<file path="config.mk">
export PLATFORM = asap7
export DESIGN_NAME = tdm_demux_4
export DESIGN_NICKNAME = d
export VERILOG_FILES = /design/src/rtl/tdm_demux_4.sv
export SDC_FILE = /design/constraint.sdc
export NUM_CORES = 1
export LEC_CHECK = 0
export CAP_MARGIN = 20
export CORE_MARGIN = 1
export CORE_UTILIZATION = 60
export CORNER = TC
export DETAILED_ROUTE_END_ITERATION = 6
export DONT_BUFFER_PORTS = 1
export PLACE_DENSITY = 0.9
export SETUP_SLACK_MARGIN = 20.0
export SLEW_MARGIN = 25
export SYNTH_ARGS = -nofsm -noshare
export SYNTH_HDL_FRONTEND = slang
export SYNTH_SLANG_ARGS = --single-unit
</file>
<file path="constraint.sdc">
# times in ps, capacitances in fF
create_clock -name clk -period 315 [get_ports clk]
set_clock_uncertainty 10 [all_clocks]
set_input_delay 15.75 -clock clk [delete_from_list [all_inputs] [get_ports clk]]
set_output_delay 15.75 -clock clk [all_outputs]
set_load 5 [all_outputs]
</file>
<file path="src/rtl/tdm_demux_4.sv">
// 4-slot TDM receive demux: routes each accepted beat to a frame-aligned channel register.
// Optional even-parity checking is enabled by defining TDM_DEMUX_PARITY_EN.
//
// state  | meaning
// HUNT   | waiting for a frame_sync beat; non-sync beats are dropped
// LOCKED | slot counter aligned; beats routed to ch[slot]
module tdm_demux_4 #(
  parameter int W = 8
) (
  input  logic         clk,
  input  logic         rst,
  input  logic [W-1:0] din,
  input  logic         din_valid,
  input  logic         frame_sync,
`ifdef TDM_DEMUX_PARITY_EN
  input  logic         din_par,
  output logic         par_err,
`endif
  output logic [W-1:0] ch0,
  output logic [W-1:0] ch1,
  output logic [W-1:0] ch2,
  output logic [W-1:0] ch3,
  output logic [3:0]   ch_valid,
  output logic         frame_done,
  output logic         sync_err,
  output logic         locked
);

  typedef enum logic {HUNT = 1'b0, LOCKED = 1'b1} state_t;

  state_t       r_state;
  logic [1:0]   r_slot;
  logic [W-1:0] r_ch [4];
  logic [3:0]   r_ch_valid;
  logic         r_frame_done;
  logic         r_sync_err;
  logic         r_locked;

  logic         w_wr;
  logic [1:0]   w_tgt;
  logic [1:0]   w_next_slot;
  state_t       w_next_state;
  logic         w_sync_err;
  logic         w_frame_done;
  logic         w_good;

`ifdef TDM_DEMUX_PARITY_EN
  logic r_par_err;
  // A bad-parity beat still advances slot/FSM, but no channel is written.
  assign w_good  = ~(^{din, din_par});
  assign par_err = r_par_err;
`else
  assign w_good = 1'b1;
`endif

  always_comb begin
    w_wr         = 1'b0;
    w_tgt        = 2'd0;
    w_next_slot  = r_slot;
    w_next_state = r_state;
    w_sync_err   = 1'b0;
    w_frame_done = 1'b0;
    if (din_valid) begin
      case (r_state)
        HUNT: begin
          if (frame_sync) begin
            w_wr         = 1'b1;
            w_tgt        = 2'd0;
            w_next_slot  = 2'd1;
            w_next_state = LOCKED;
          end
        end
        LOCKED: begin
          if (frame_sync) begin
            w_wr        = 1'b1;
            w_tgt       = 2'd0;
            w_next_slot = 2'd1;
            w_sync_err  = (r_slot != 2'd0);
          end else begin
            w_wr         = 1'b1;
            w_tgt        = r_slot;
            w_next_slot  = r_slot + 2'd1;
            w_frame_done = (r_slot == 2'd3);
          end
        end
        default: w_next_state = HUNT;
      endcase
    end
  end

  always_ff @(posedge clk) begin
    if (rst) begin
      r_state      <= HUNT;
      r_slot       <= 2'd0;
      r_ch_valid   <= 4'd0;
      r_frame_done <= 1'b0;
      r_sync_err   <= 1'b0;
      r_locked     <= 1'b0;
      for (int i = 0; i < 4; i++) r_ch[i] <= '0;
`ifdef TDM_DEMUX_PARITY_EN
      r_par_err    <= 1'b0;
`endif
    end else begin
      r_state      <= w_next_state;
      r_slot       <= w_next_slot;
      r_locked     <= (w_next_state == LOCKED);
      r_sync_err   <= w_sync_err;
      r_frame_done <= w_frame_done & w_good;
      if (w_wr && w_good) begin
        r_ch[w_tgt] <= din;
        r_ch_valid  <= 4'b0001 << w_tgt;
      end else begin
        r_ch_valid  <= 4'd0;
      end
`ifdef TDM_DEMUX_PARITY_EN
      r_par_err    <= din_valid & ~w_good;
`endif
    end
  end

  assign ch0        = r_ch[0];
  assign ch1        = r_ch[1];
  assign ch2        = r_ch[2];
  assign ch3        = r_ch[3];
  assign ch_valid   = r_ch_valid;
  assign frame_done = r_frame_done;
  assign sync_err   = r_sync_err;
  assign locked     = r_locked;

endmodule
</file>
Word-level counts from Yosys, hierarchy flattened
Memory sizes are Yosys's and may differ from the RTL's.
Index checks and enable logic that the tools add are counted.
W data, S select, Z words.
- bits of input ports: 12
- bits in writable memories: 32
- memory bits (read-only): 0
- latch bits: 0
- logic and storage cells: 38
- flip-flop bits (word level): 9
- memories: 1
- multiplexer cells: 18
- divide/modulo/power cells: 0
- add/sub/neg operators: 1
- order comparisons: 0
- shift-type cells: 1
- multipliers: 0
- reductions and logical operators: 6
- bitwise gates (word level): 4
- equality and inequality tests: 2
- memories (memory ; depth ; width ; read ports ; clocked after memory_dff ; write ports ; line ; text):
    r_ch ; 4 ; 8 ; 4 ; 0 ; 4 ; 33 ; logic [W-1:0] r_ch [4];
- operators with widths (operator ; count):
    $mux W2 ; 5
    $mux W1 ; 9
    $mux W8 ; 1
    $pmux W2 S2 ; 2
    $reduce_or A4 Y1 ; 2
    $reduce_or A8 Y1 ; 1
    $not A1 Y1 ; 4
    $shl A1 B2 Y4 const A ; 1
    $add A2 B1 Y2 const B ; 1
    $eq A2 B2 Y1 const B ; 1
    $ne A2 B2 Y1 const B ; 1
    $pmux W1 S2 ; 1
    $reduce_and A2 Y1 ; 1
    $reduce_bool A2 Y1 ; 1
    $reduce_or A2 Y1 ; 1

Logic depth before layout (Yosys ltp)
Gate-level depths: netlist of run 1.
- word-level depth: 8
- depth in mapped cells: 6

Worst setup path before layout of run 1
Ideal clock, no wire load.
- kind: flip-flop to flip-flop
- from: reg, netlist name locked
- to: mem r_ch[0][6]
- path slack: 61.8 ps
- data arrival time: 225.3 ps
- setup time: 17.9 ps
- cell stages (with the launch flop): 6
- path through: DFFHQNx1 -> INVx2 -> AO21x1 -> BUFx3 -> AND3x1 -> OA21x2
- RTL lines (what ; line):
    end: declaration ; 33

==> results of run 1 <==
==> critical path, stage by stage, from the launching register on <==
cell	delay (ps)
DFFHQNx1	77
AND2x2	32
AO21x1	74
AND3x1	38
OA21x2	22
==> path summary, 6_finish.rpt <==
kind | end | depth (start not counted)
setup / recovery | r_ch[0][6] | 4
hold / removal | r_ch[2][2] | 3
setup reg to reg | r_ch[0][6] | 4
hold reg to reg | r_ch[3][4] | 2
==> logic make-up after synthesis <==
| logic type | after synthesis |
|---|---|
| compound gates | 48 |
| buf+inv | 62 |
| flops | 41 |
| simple gates | 48 |
==> stage by stage <==
step / setup slack (ps) / area [um2] / cells / power (mW) / hold WS, ps
3_5_place_dp: 52.9 / 25.7 / 237 / 0.185 / 6.42
2_1_floorplan: 61.8 / 25.1 / 199 / 0.187 / 12.8
4_1_cts: 51.8 / 29.4 / 284 / 0.283 / 0.492
3_3_place_gp: 60.1 / 25.7 / 237 / 0.184 / 3.92
5_1_grt: 43.9 / 29.5 / 286 / 0.289 / 0.114
6_report: 50.0 / 29.5 / 286 / 0.285 / 1.83
==> layout make-up <==
class / count / area [um2] / area share
Sequential cell: 41 / 12.0 / 0.405
Timing Repair Buffer: 42 / 3.08 / 0.104
Tap cell: 46 / 1.34 / 0.0454
Multi-Input combinational cell: 96 / 9.93 / 0.336
Clock buffer: 8 / 0.846 / 0.0286
Inverter: 53 / 2.38 / 0.0805
==> registers in the layout, summed over array words and instances, names as in the netlist <==
signal	count
ch_valid	4
frame_done	1
locked	1
r_ch	32
r_slot	2
sync_err	1
==> power by group <==
part	switching [mW]	internal (mW)	leakage [nW]	total, mW
logic	0.0186	0.0119	16.4	0.0306
clock network	0.0498	0.0457	1.02	0.0955
registers	0.00249	0.156	9.02	0.159
total	0.0709	0.214	26.4	0.285
==> metal layers <==
metal / global-route usage / vias to the layer above
M3: 0.193 / 174
M5: 0.0302 / 0
M6: 0 / 0
M2: 0.182 / 916
M7: 0 / -
M1: - / 720
M4: 0.0612 / 31
==> what timing repair did <==
action	in CTS	in global routing
hold endpoints to repair	40	2
setup buffers	0	0
hold buffers	39	2
setup endpoints to repair	0	0
==> cells in the final DEF (no fill, tap or decap) <==
cell | synthesis | layout
INVx1 | 51 | 51
AND2x2 | 2 | 2
DFFHQNx1 | 41 | 41
OR5x1 | 2 | 2
BUFx10 | 0 | 2
AO21x2 | 8 | 8
OA211x2 | 1 | 1
OA21x2 | 10 | 10
NOR2x1 | 3 | 3
AND5x1 | 3 | 3
BUFx2 | 6 | 47
INVx4 | 1 | 1
AO211x2 | 1 | 1
OAI21x1 | 8 | 8
AOI21x1 | 8 | 8
OR2x2 | 9 | 9
OR3x1 | 8 | 8
AND3x1 | 18 | 18
AO21x1 | 3 | 3
AO22x1 | 8 | 8
INVx2 | 1 | 1
OR4x1 | 3 | 3
AOI211x1 | 1 | 1
BUFx3 | 1 | 1
==> summary.md, run 1 <==
| Metric | Value |
|---|---|
| # DRC | 0 |
| R2R Path Start | r_slot[1] |
| Synth Flop Type | DFFHQNx1 |
| Gr usage total | 0.0952 |
| Max-slew headroom | 0.567 |
| Compound-Gate Fraction of Synth Area | 0.221 |
| Cell area after synthesis | ~25 um2 |
| Port bufs | 0 |
| Synth cell types | 24 |
| Crit Path Max Fanout | 17 |
| Endpoints failing hold | 0 |
| Worst-skew pair later-pin latency | approximately 53 ps |
| Cells after Synth | 199 |
| Die footprint | just over 70 um2 |
| CTS tree | built |
| Pin count of the biggest net entering global routing | 25 |
| Final Util | 0.740 |
| CP Class | reg2reg |
| Largest area contributor in the netlist | DFFHQNx1 |
| H-tree depth reported by CTS | 2 |
| F_max | roughly 3.8 GHz |
| Antenna fix cells | 0 |
| Detailed Place HPWL | between 300 and 400 um |
| CTS Buffer Depth | 2 |
| Clock slew at reported path FFs | 39 ps |
| GP Congestion | approximately 0.57 |
| Fin crit period | ~260 ps |
| ANT nets after route | 0 |
| Setup TNS | 0 ps |
| Syn_area_per_cell | between 0.1 and 0.15 um2 |
| Starting Density | 0.628 |
| IO Count | between 50 and 60 |
| Core Region | 39.9 um2 |
| Die Y | around 8.5 um |
| Critical Path Start | r_slot[1] |
| Vias in the first global route | approximately 1.8k |
| Setup crit end kind | flop |
| Unrepaired setup endpoints after global routing | no |
| TritonCTS buffer count | 5 |
| DRT iter0 DRCs | 62 |
| Area contributors post-synth | DFFHQNx1 48%, INVx1 8.9%, AND3x1 6.3% |
| Async set-reset flop share out of synthesis | 0 |
| P&R area growth vs syn | 17.7% |
| FP Rows | 23 |
| Outcome | finished clean |
| Type of origin of the critical path | flop |
| DR WL/cell | ~1.8 um |
| Register bit count reported by yosys | 41 |
| Max VDD drop | around 3.3 mV |
| MaxCap Viol Count | 0 |
| Die W | 8.46 um |
| WP data arrival | 297 ps |
| Worst Hold Class | in2reg |
| M3 WL | 246 um |
| Area share of the largest cell type after synthesis | 0.477 |
| Sequential area share after synthesis | 0.477 |
| Gr ovfl total | 0 |
| R2R setup slack | about 50 ps |
| Data required, critical path | 347 ps |
| Most frequent cell after synthesis | INVx1 |
| Most frequent cells after synthesis | 51 x INVx1, 41 x DFFHQNx1, 18 x AND3x1 |
| Xor and xnor fraction of the mapped netlist area | 0 |
| Static leakage | 26.4 nW |
| Final Net Count | between 200 and 300 |
| WL M4 | 91 um |
| DR vias/cell | approximately 6.4 |
| Actual slew at the worst max-slew pin | ~140 ps |
| Adder-Cell Fraction of Synth Area | 0 |
| Highest routed metal layer | M5 |
| TritonCTS sink count | 41 |
| DRT M2 WL | ~160 um |
| HP Start | frame_sync |
| Synthesized net count | about 210 |
| Drt total wl | roughly 520 um |
| Share of layout cells above drive strength 1 | 0.346 |
| Max Slew Vio Count | 0 |
| Post-synthesis simple-gate area fraction | 0.175 |
| Root Driver | BUFx2 |
| First-pass GRT wire length | around 830 um |
| Total iterations of the first detailed-routing run | 4 |
| Final setup viols | 0 |
| Synth warnings | 1 |
| Tcrit/Tclk final | 0.841 |
| PostCTS Resize Cnt | 0 |
| Main combinational cell family by area after synthesis | compound AO/OA/AOI/OAI gates |
| Fillers | roughly 180 |
| Vias | between 1.5k and 2k |
| PwrDens | between 9000 and 10,000 nW/um2 |
(Power assumes the default switching activity.)
==> inputs of run 2 (changes only) <==
--- a/config.mk
+++ b/config.mk
@@ -7,11 +7,11 @@
 export LEC_CHECK = 0
 export CAP_MARGIN = 20
 export CORE_MARGIN = 1
-export CORE_UTILIZATION = 60
+export CORE_UTILIZATION = 55
 export CORNER = TC
 export DETAILED_ROUTE_END_ITERATION = 6
 export DONT_BUFFER_PORTS = 1
-export PLACE_DENSITY = 0.9
+export PLACE_DENSITY = 0.88
 export SETUP_SLACK_MARGIN = 20.0
 export SLEW_MARGIN = 25
 export SYNTH_ARGS = -nofsm -noshare
==> constraint.sdc (replaced) <==
# times in ps, capacitances in fF
create_clock -name clk -period 240 [get_ports clk]
set_clock_uncertainty 10 [all_clocks]
set_input_delay 12 -clock clk [delete_from_list [all_inputs] [get_ports clk]]
set_output_delay 12 -clock clk [all_outputs]
set_load 5 [all_outputs]
==> run 2 against run 1 <==
Maximum frequency grew 16%. Cell count grew 6.3%. Routed wire length grew 6.1%. Sequential power grew 31%. First-iteration DRC count shrank 71%. Critical endpoint is now r_ch[3][2]. Global-route usage shrank 0.73 points. Combinational power grew 62%.
==> summary.md, run 2 (synthesis results as in run 1) <==
| Metric | Value |
|---|---|
| P&R area growth vs syn | 23.0% |
| M3 WL | 260 um |
| DR WL/cell | between 1.5 and 2 um |
| WP data arrival | 258 ps |
| DR vias/cell | 6.45 |
| Multi-input combinational cell area | between 10 and 15 um2 |
| Pin count of the biggest net entering global routing | 23 |
| Die footprint | around 77 um2 |
| Setup Slack @ Placement | around 3.8 ps |
| Worst Hold Depth | 4 |
| Switching Power | around 0.096 mW |
| Max VDD drop | approximately 3.3 mV |
| Min setup slack post-route | 10.8 ps |
| Crit Path Max Fanout | 8 |
| Vias | approximately 2.0k |
| Sequential power share | 0.582 |
| TritonCTS sink count | between 40 and 50 |
| Unrepaired setup endpoints after global routing | yes |
| Max-slew headroom | 0.692 |
| Worst Hold Class | in2reg |
| Worst R2R Path Depth | 4 |
| Final setup viols | 0 |
| # DRC | 0 |
| Static leakage | around 28 nW |
| MaxCap Viol Count | 0 |
| Gr usage total | 0.0879 |
| PwrDens | 11,600 nW/um2 |
| Worst-skew pair later-pin latency | 52 ps |
| CP Class | reg2reg |
| Non-filler cells in the finished layout | 304 |
| Endpoints failing hold | 0 |
| R2R Path Start | r_slot[1] |
| Outcome | finished clean |
| First-pass GRT wire length | between 800 and 900 um |
| Buf/Inv on CP | 1 |
| FP Rows | 24 |
| CTS tree | built |
| Vias in the first global route | 1,764 |
| Total iterations of the first detailed-routing run | 4 |
| Final cell area excluding filler cells | 30.9 um2 |
| Post-placement cell count | ~240 |
| Slowest cell on the critical path | DFFHQNx1 |
| Most frequent cells in the layout | 51 x INVx1, 51 x BUFx2, 40 x DFFHQNx1 |
| Power Internal | about 0.26 mW |
| Post-DP Area | 26.2 um2 |
| Max FFs per register | 32 |
| Clock Power Share | 0.279 |
| Crit path largest cell delay | 68 ps |
| DRT iter0 DRCs | 18 |
| HP Start | din[1] |
| Port bufs | 0 |
| Cell Chain, Critical Path | BUFx3, OR5x1, OR3x1, OAI21x1 |
| WL M4 | around 90 um |
| Die Y | slightly below 9 um |
| Pwr Total | between 0.3 and 0.4 mW |
| Actual slew at the worst max-slew pin | around 100 ps |
| Gr ovfl total | 0 |
| Type of origin of the critical path | flop |
| ANT nets after route | 0 |
| DRT M2 WL | around 180 um |
| TritonCTS buffer count | 5 |
| Fillers | approximately 190 |
| Sw Ratio | 0.269 |
| Tcrit/Tclk final | 0.955 |
| Reg2reg end | r_ch[3][2] |
| Antenna fix cells | 0 |
| Max Slew Vio Count | 0 |
| CTS Buffer Depth | 2 |
| Fin crit period | roughly 230 ps |
| R2R setup slack | 11 ps |
| Worst Hold Path EP | r_ch[0][1] |
| Delay-heaviest family, CP | simple AND/OR/NAND/NOR gates |
| Root Driver | BUFx2 |
| Share of layout cells above drive strength 1 | 0.391 |
| Core Region | roughly 43 um2 |
| H-tree depth reported by CTS | 2 |
| Clock slew at reported path FFs | roughly 38 ps |
| GP Congestion | just over 0.5 |
| Final Net Count | around 270 |
| Setup TNS | 0 ps |
| Comb pwr share | 0.139 |
| Register Area | 12.0 um2 |
| Detailed Place HPWL | 349 um |
| IO Count | 51 |
| Setup crit end kind | flop |
| Data required, critical path | about 270 ps |
| F_max | around 4.4 GHz |
| Biggest register | r_ch |
| Drt total wl | 555 um |
| Starting Density | 0.578 |
| Die W | 8.75 um |
## run 2: cell count changes in the layout (fill, tap and decap cells not counted), moves of 2 or more
cell,before,now
BUFx3,1,10
INVx3,0,2
BUFx10,2,0
BUFx2,47,51
## run 2: how the worst max path moves through the flow
stage / to / from / slack (ps) / depth (start not counted)
after floorplan: r_ch[0][6] / locked / 5 / 5
after global placement: r_ch[1][1] / r_slot[1] / 5 / 4
after detailed placement: r_ch[1][2] / r_slot[1] / 4 / 4
after CTS: r_ch[3][2] / r_slot[1] / 10 / 4
after global routing: r_ch[3][2] / r_slot[1] / 8 / 4
final: r_ch[3][2] / r_slot[1] / 11 / 4
## run 2: routing by layer
layer | up-vias | share of wire | track usage
M7 | - | 0 | 0
M6 | 0 | 0 | 0
M5 | 0 | 0.045 | 0.0269
M4 | 30 | 0.16 | 0.0418
M3 | 179 | 0.47 | 0.174
M2 | 994 | 0.32 | 0.186
M1 | 758 | - | -
## run 2: area by class of cell
type,instances,area share
flip-flops and latches,41,0.388
multi-input cells,98,0.329
well taps,48,0.0454
clock buffers,7,0.0180
inverters,53,0.0775
repair buffers,56,0.139
clock inverters,1,0.00236
## run 2: power by group through the flow
stage | combinational (mW) | sequential, mW | clock, mW
after global placement | 0.0278 | 0.217 | 0
after global routing | 0.0515 | 0.208 | 0.104
after floorplan | 0.0287 | 0.217 | 0
after CTS | 0.0475 | 0.208 | 0.0994
final | 0.0496 | 0.208 | 0.0997
after detailed placement | 0.0281 | 0.217 | 0
## run 2: repair_timing
action                                  4_1_cts  5_1_grt
resized for setup                             2        0
cloned                                        1        1
pin swaps                                     1        2
endpoints found under the setup margin       21       32
hold buffers                                 42        3
setup buffers                                 6        0
hold endpoints to repair                     41        9
## run 2: stage by stage
step	hold WS, ps	utilization
after floorplan	9.09	-
after global placement	0.112	0.603
after detailed placement	0.518	0.603
after CTS	0.243	0.704
after global routing	0.0120	0.711
final	1.90	0.711
## run 2: worst reg2reg max path: cells and delay by family, from the launching register on
family                 cells  stage delay, ps
buffers and inverters      1              27
AOI/OAI and AO/OA          1              10
DFF                        1              68
and+or+nand+nor            2             102
==> inputs of run 3 (changes only) <==
--- a/config.mk
+++ b/config.mk
@@ -12,7 +12,6 @@
 export DETAILED_ROUTE_END_ITERATION = 6
 export DONT_BUFFER_PORTS = 1
 export PLACE_DENSITY = 0.88
-export SETUP_SLACK_MARGIN = 20.0
 export SLEW_MARGIN = 25
 export SYNTH_ARGS = -nofsm -noshare
 export SYNTH_HDL_FRONTEND = slang
==> run 3 against run 2 <==
First-iteration DRC count increased by 94%. Via count decreased by 3.0%. Hold slack improved by 4.0 ps. Die area unchanged. Maximum frequency decreased by 3.8%. Cell count decreased by 0.66%. Worst setup slack got worse by 9.0 ps.
==> summary.md, run 3 (synthesis results as in run 1) <==
| Metric | Value |
|---|---|
| Outcome | finished clean |
| Non-filler cells in the finished layout | slightly above 300 |
| Port bufs | 0 |
| TritonCTS sink count | approximately 40 |
| Type of origin of the critical path | flop |
| Die Y | 8.75 um |
| Total iterations of the first detailed-routing run | 4 |
| DRT M2 WL | ~190 um |
| Switching Power | 0.0941 mW |
| Max VDD drop | about 2.8 mV |
| Worst Hold Class | in2reg |
| Setup crit end kind | flop |
| Unrepaired setup endpoints after global routing | yes |
| Max Slew Vio Count | 0 |
| Vias in the first global route | 1,787 |
| WL M4 | 83 um |
| M3 WL | between 200 and 250 um |
| Gr usage total | 0.0851 |
| Die footprint | 76.6 um2 |
| Worst-skew pair later-pin latency | 54 ps |
| Worst R2R Path Depth | 5 |
| Antenna fix cells | 0 |
| Post-placement cell count | 240 |
| Final cell area excluding filler cells | 30.8 um2 |
| Worst Hold Depth | 4 |
| ANT nets after route | 0 |
| Vias | ~1.9k |
| Gr ovfl total | 0 |
| P&R area growth vs syn | 22.7% |
| Sw Ratio | 0.253 |
| H-tree depth reported by CTS | 2 |
| Clock slew at reported path FFs | 37 ps |
| WP data arrival | between 200 and 300 ps |
| Crit Path Max Fanout | 8 |
| Core Region | about 43 um2 |
| DR vias/cell | 6.30 |
| Detailed Place HPWL | approximately 330 um |
| Die W | approximately 9 um |
| IO Count | just over 50 |
| Data required, critical path | approximately 280 ps |
| Final Net Count | approximately 270 |
| Max-slew headroom | 0.682 |
| F_max | 4.20 GHz |
| DRT iter0 DRCs | 35 |
| Drt total wl | roughly 530 um |
| # DRC | 0 |
| Root Driver | BUFx2 |
| Power Internal | 0.277 mW |
| TritonCTS buffer count | 5 |
| Fin crit period | 238 ps |
| Biggest register | r_ch |
| Post-DP Area | ~26 um2 |
| Static leakage | between 20 and 30 nW |
| Share of layout cells above drive strength 1 | 0.394 |
| Clock Power Share | 0.317 |
| Sequential power share | 0.561 |
| DR WL/cell | 1.77 um |
| CP Class | reg2reg |
| PwrDens | approximately 12,000 nW/um2 |
| CTS Buffer Depth | 2 |
| First-pass GRT wire length | slightly above 800 um |
| MaxCap Viol Count | 0 |
| Endpoints failing hold | 0 |
| Comb pwr share | 0.122 |
| CTS tree | built |
| FP Rows | 24 |
| GP Congestion | between 0.5 and 0.6 |
| Most frequent cells in the layout | 54 x BUFx2, 50 x INVx1, 40 x DFFHQNx1 |
| Starting Density | 0.578 |
| Pin count of the biggest net entering global routing | 25 |
| Actual slew at the worst max-slew pin | about 100 ps |
| Max FFs per register | 32 |
| Tcrit/Tclk final | 0.992 |
| Commonest non-fill, non-tap cell in the layout | BUFx2 |
| Final setup viols | 0 |
| Setup TNS | 0 ps |
==> run 3: critical path, stage by stage (launching register included) <==
cell	delay [ps]
DFFHQNx1	78
INVx1	28
OR4x1	38
OA21x2	33
AO22x1	29
BUFx2	20
==> run 3: worst paths after layout <==
| kind | from | to | slack (ps) |
|---|---|---|---|
| min | rst | r_slot[1] | 6 |
| max reg2reg | r_slot[0] | r_ch[2][7] | 2 |
| max | r_slot[0] | r_ch[2][7] | 2 |
| min reg2reg | r_ch[3][5] | r_ch[3][5] | 57 |
==> run 3: area by class of cell <==
| cell class | instances | area, um2 |
|---|---|---|
| multi-input combinational | 98 | 10.2 |
| tap | 48 | 1.40 |
| clock buffer | 8 | 0.802 |
| timing repair buffer | 54 | 4.01 |
| inverter | 53 | 2.41 |
| sequential | 41 | 12.0 |
| fill | 238 | 12.6 |
==> run 3: routing by layer <==
| layer | track usage | share of wire |
|---|---|---|
| M5 | 0.0365 | 0.052 |
| M3 | 0.153 | 0.44 |
| M4 | 0.0472 | 0.16 |
| M2 | 0.184 | 0.35 |
| M7 | 0 | 0 |
| M6 | 0 | 0 |
==> run 3: stage by stage <==
stage          setup slack, ps  power (mW)  hold WS (ps)  utilization
2_1_floorplan            0.148       0.245          9.09            -
3_3_place_gp             -4.40       0.243         0.372        0.596
3_5_place_dp             -7.58       0.243         0.418        0.596
4_1_cts                   5.05       0.368         0.258        0.691
5_1_grt                  -2.79       0.380          4.26        0.709
6_report                  1.82       0.372          5.89        0.709
==> run 3: timing repair <==
item | in CTS | in global routing
setup buffers | 2 | 1
hold buffers | 43 | 6
pin swaps | 0 | 1
endpoints found under the hold margin | 41 | 12
gates cloned | 0 | 2
setup endpoints to repair | 8 | 11
resized for setup | 1 | 3
==> run 3: power groups by stage <==
stage / clock [mW] / combinational, mW / sequential [mW]
6_report: 0.118 / 0.0452 / 0.208
5_1_grt: 0.124 / 0.0472 / 0.209
4_1_cts: 0.118 / 0.0416 / 0.208
3_5_place_dp: 0 / 0.0258 / 0.217
3_3_place_gp: 0 / 0.0255 / 0.217
2_1_floorplan: 0 / 0.0282 / 0.217
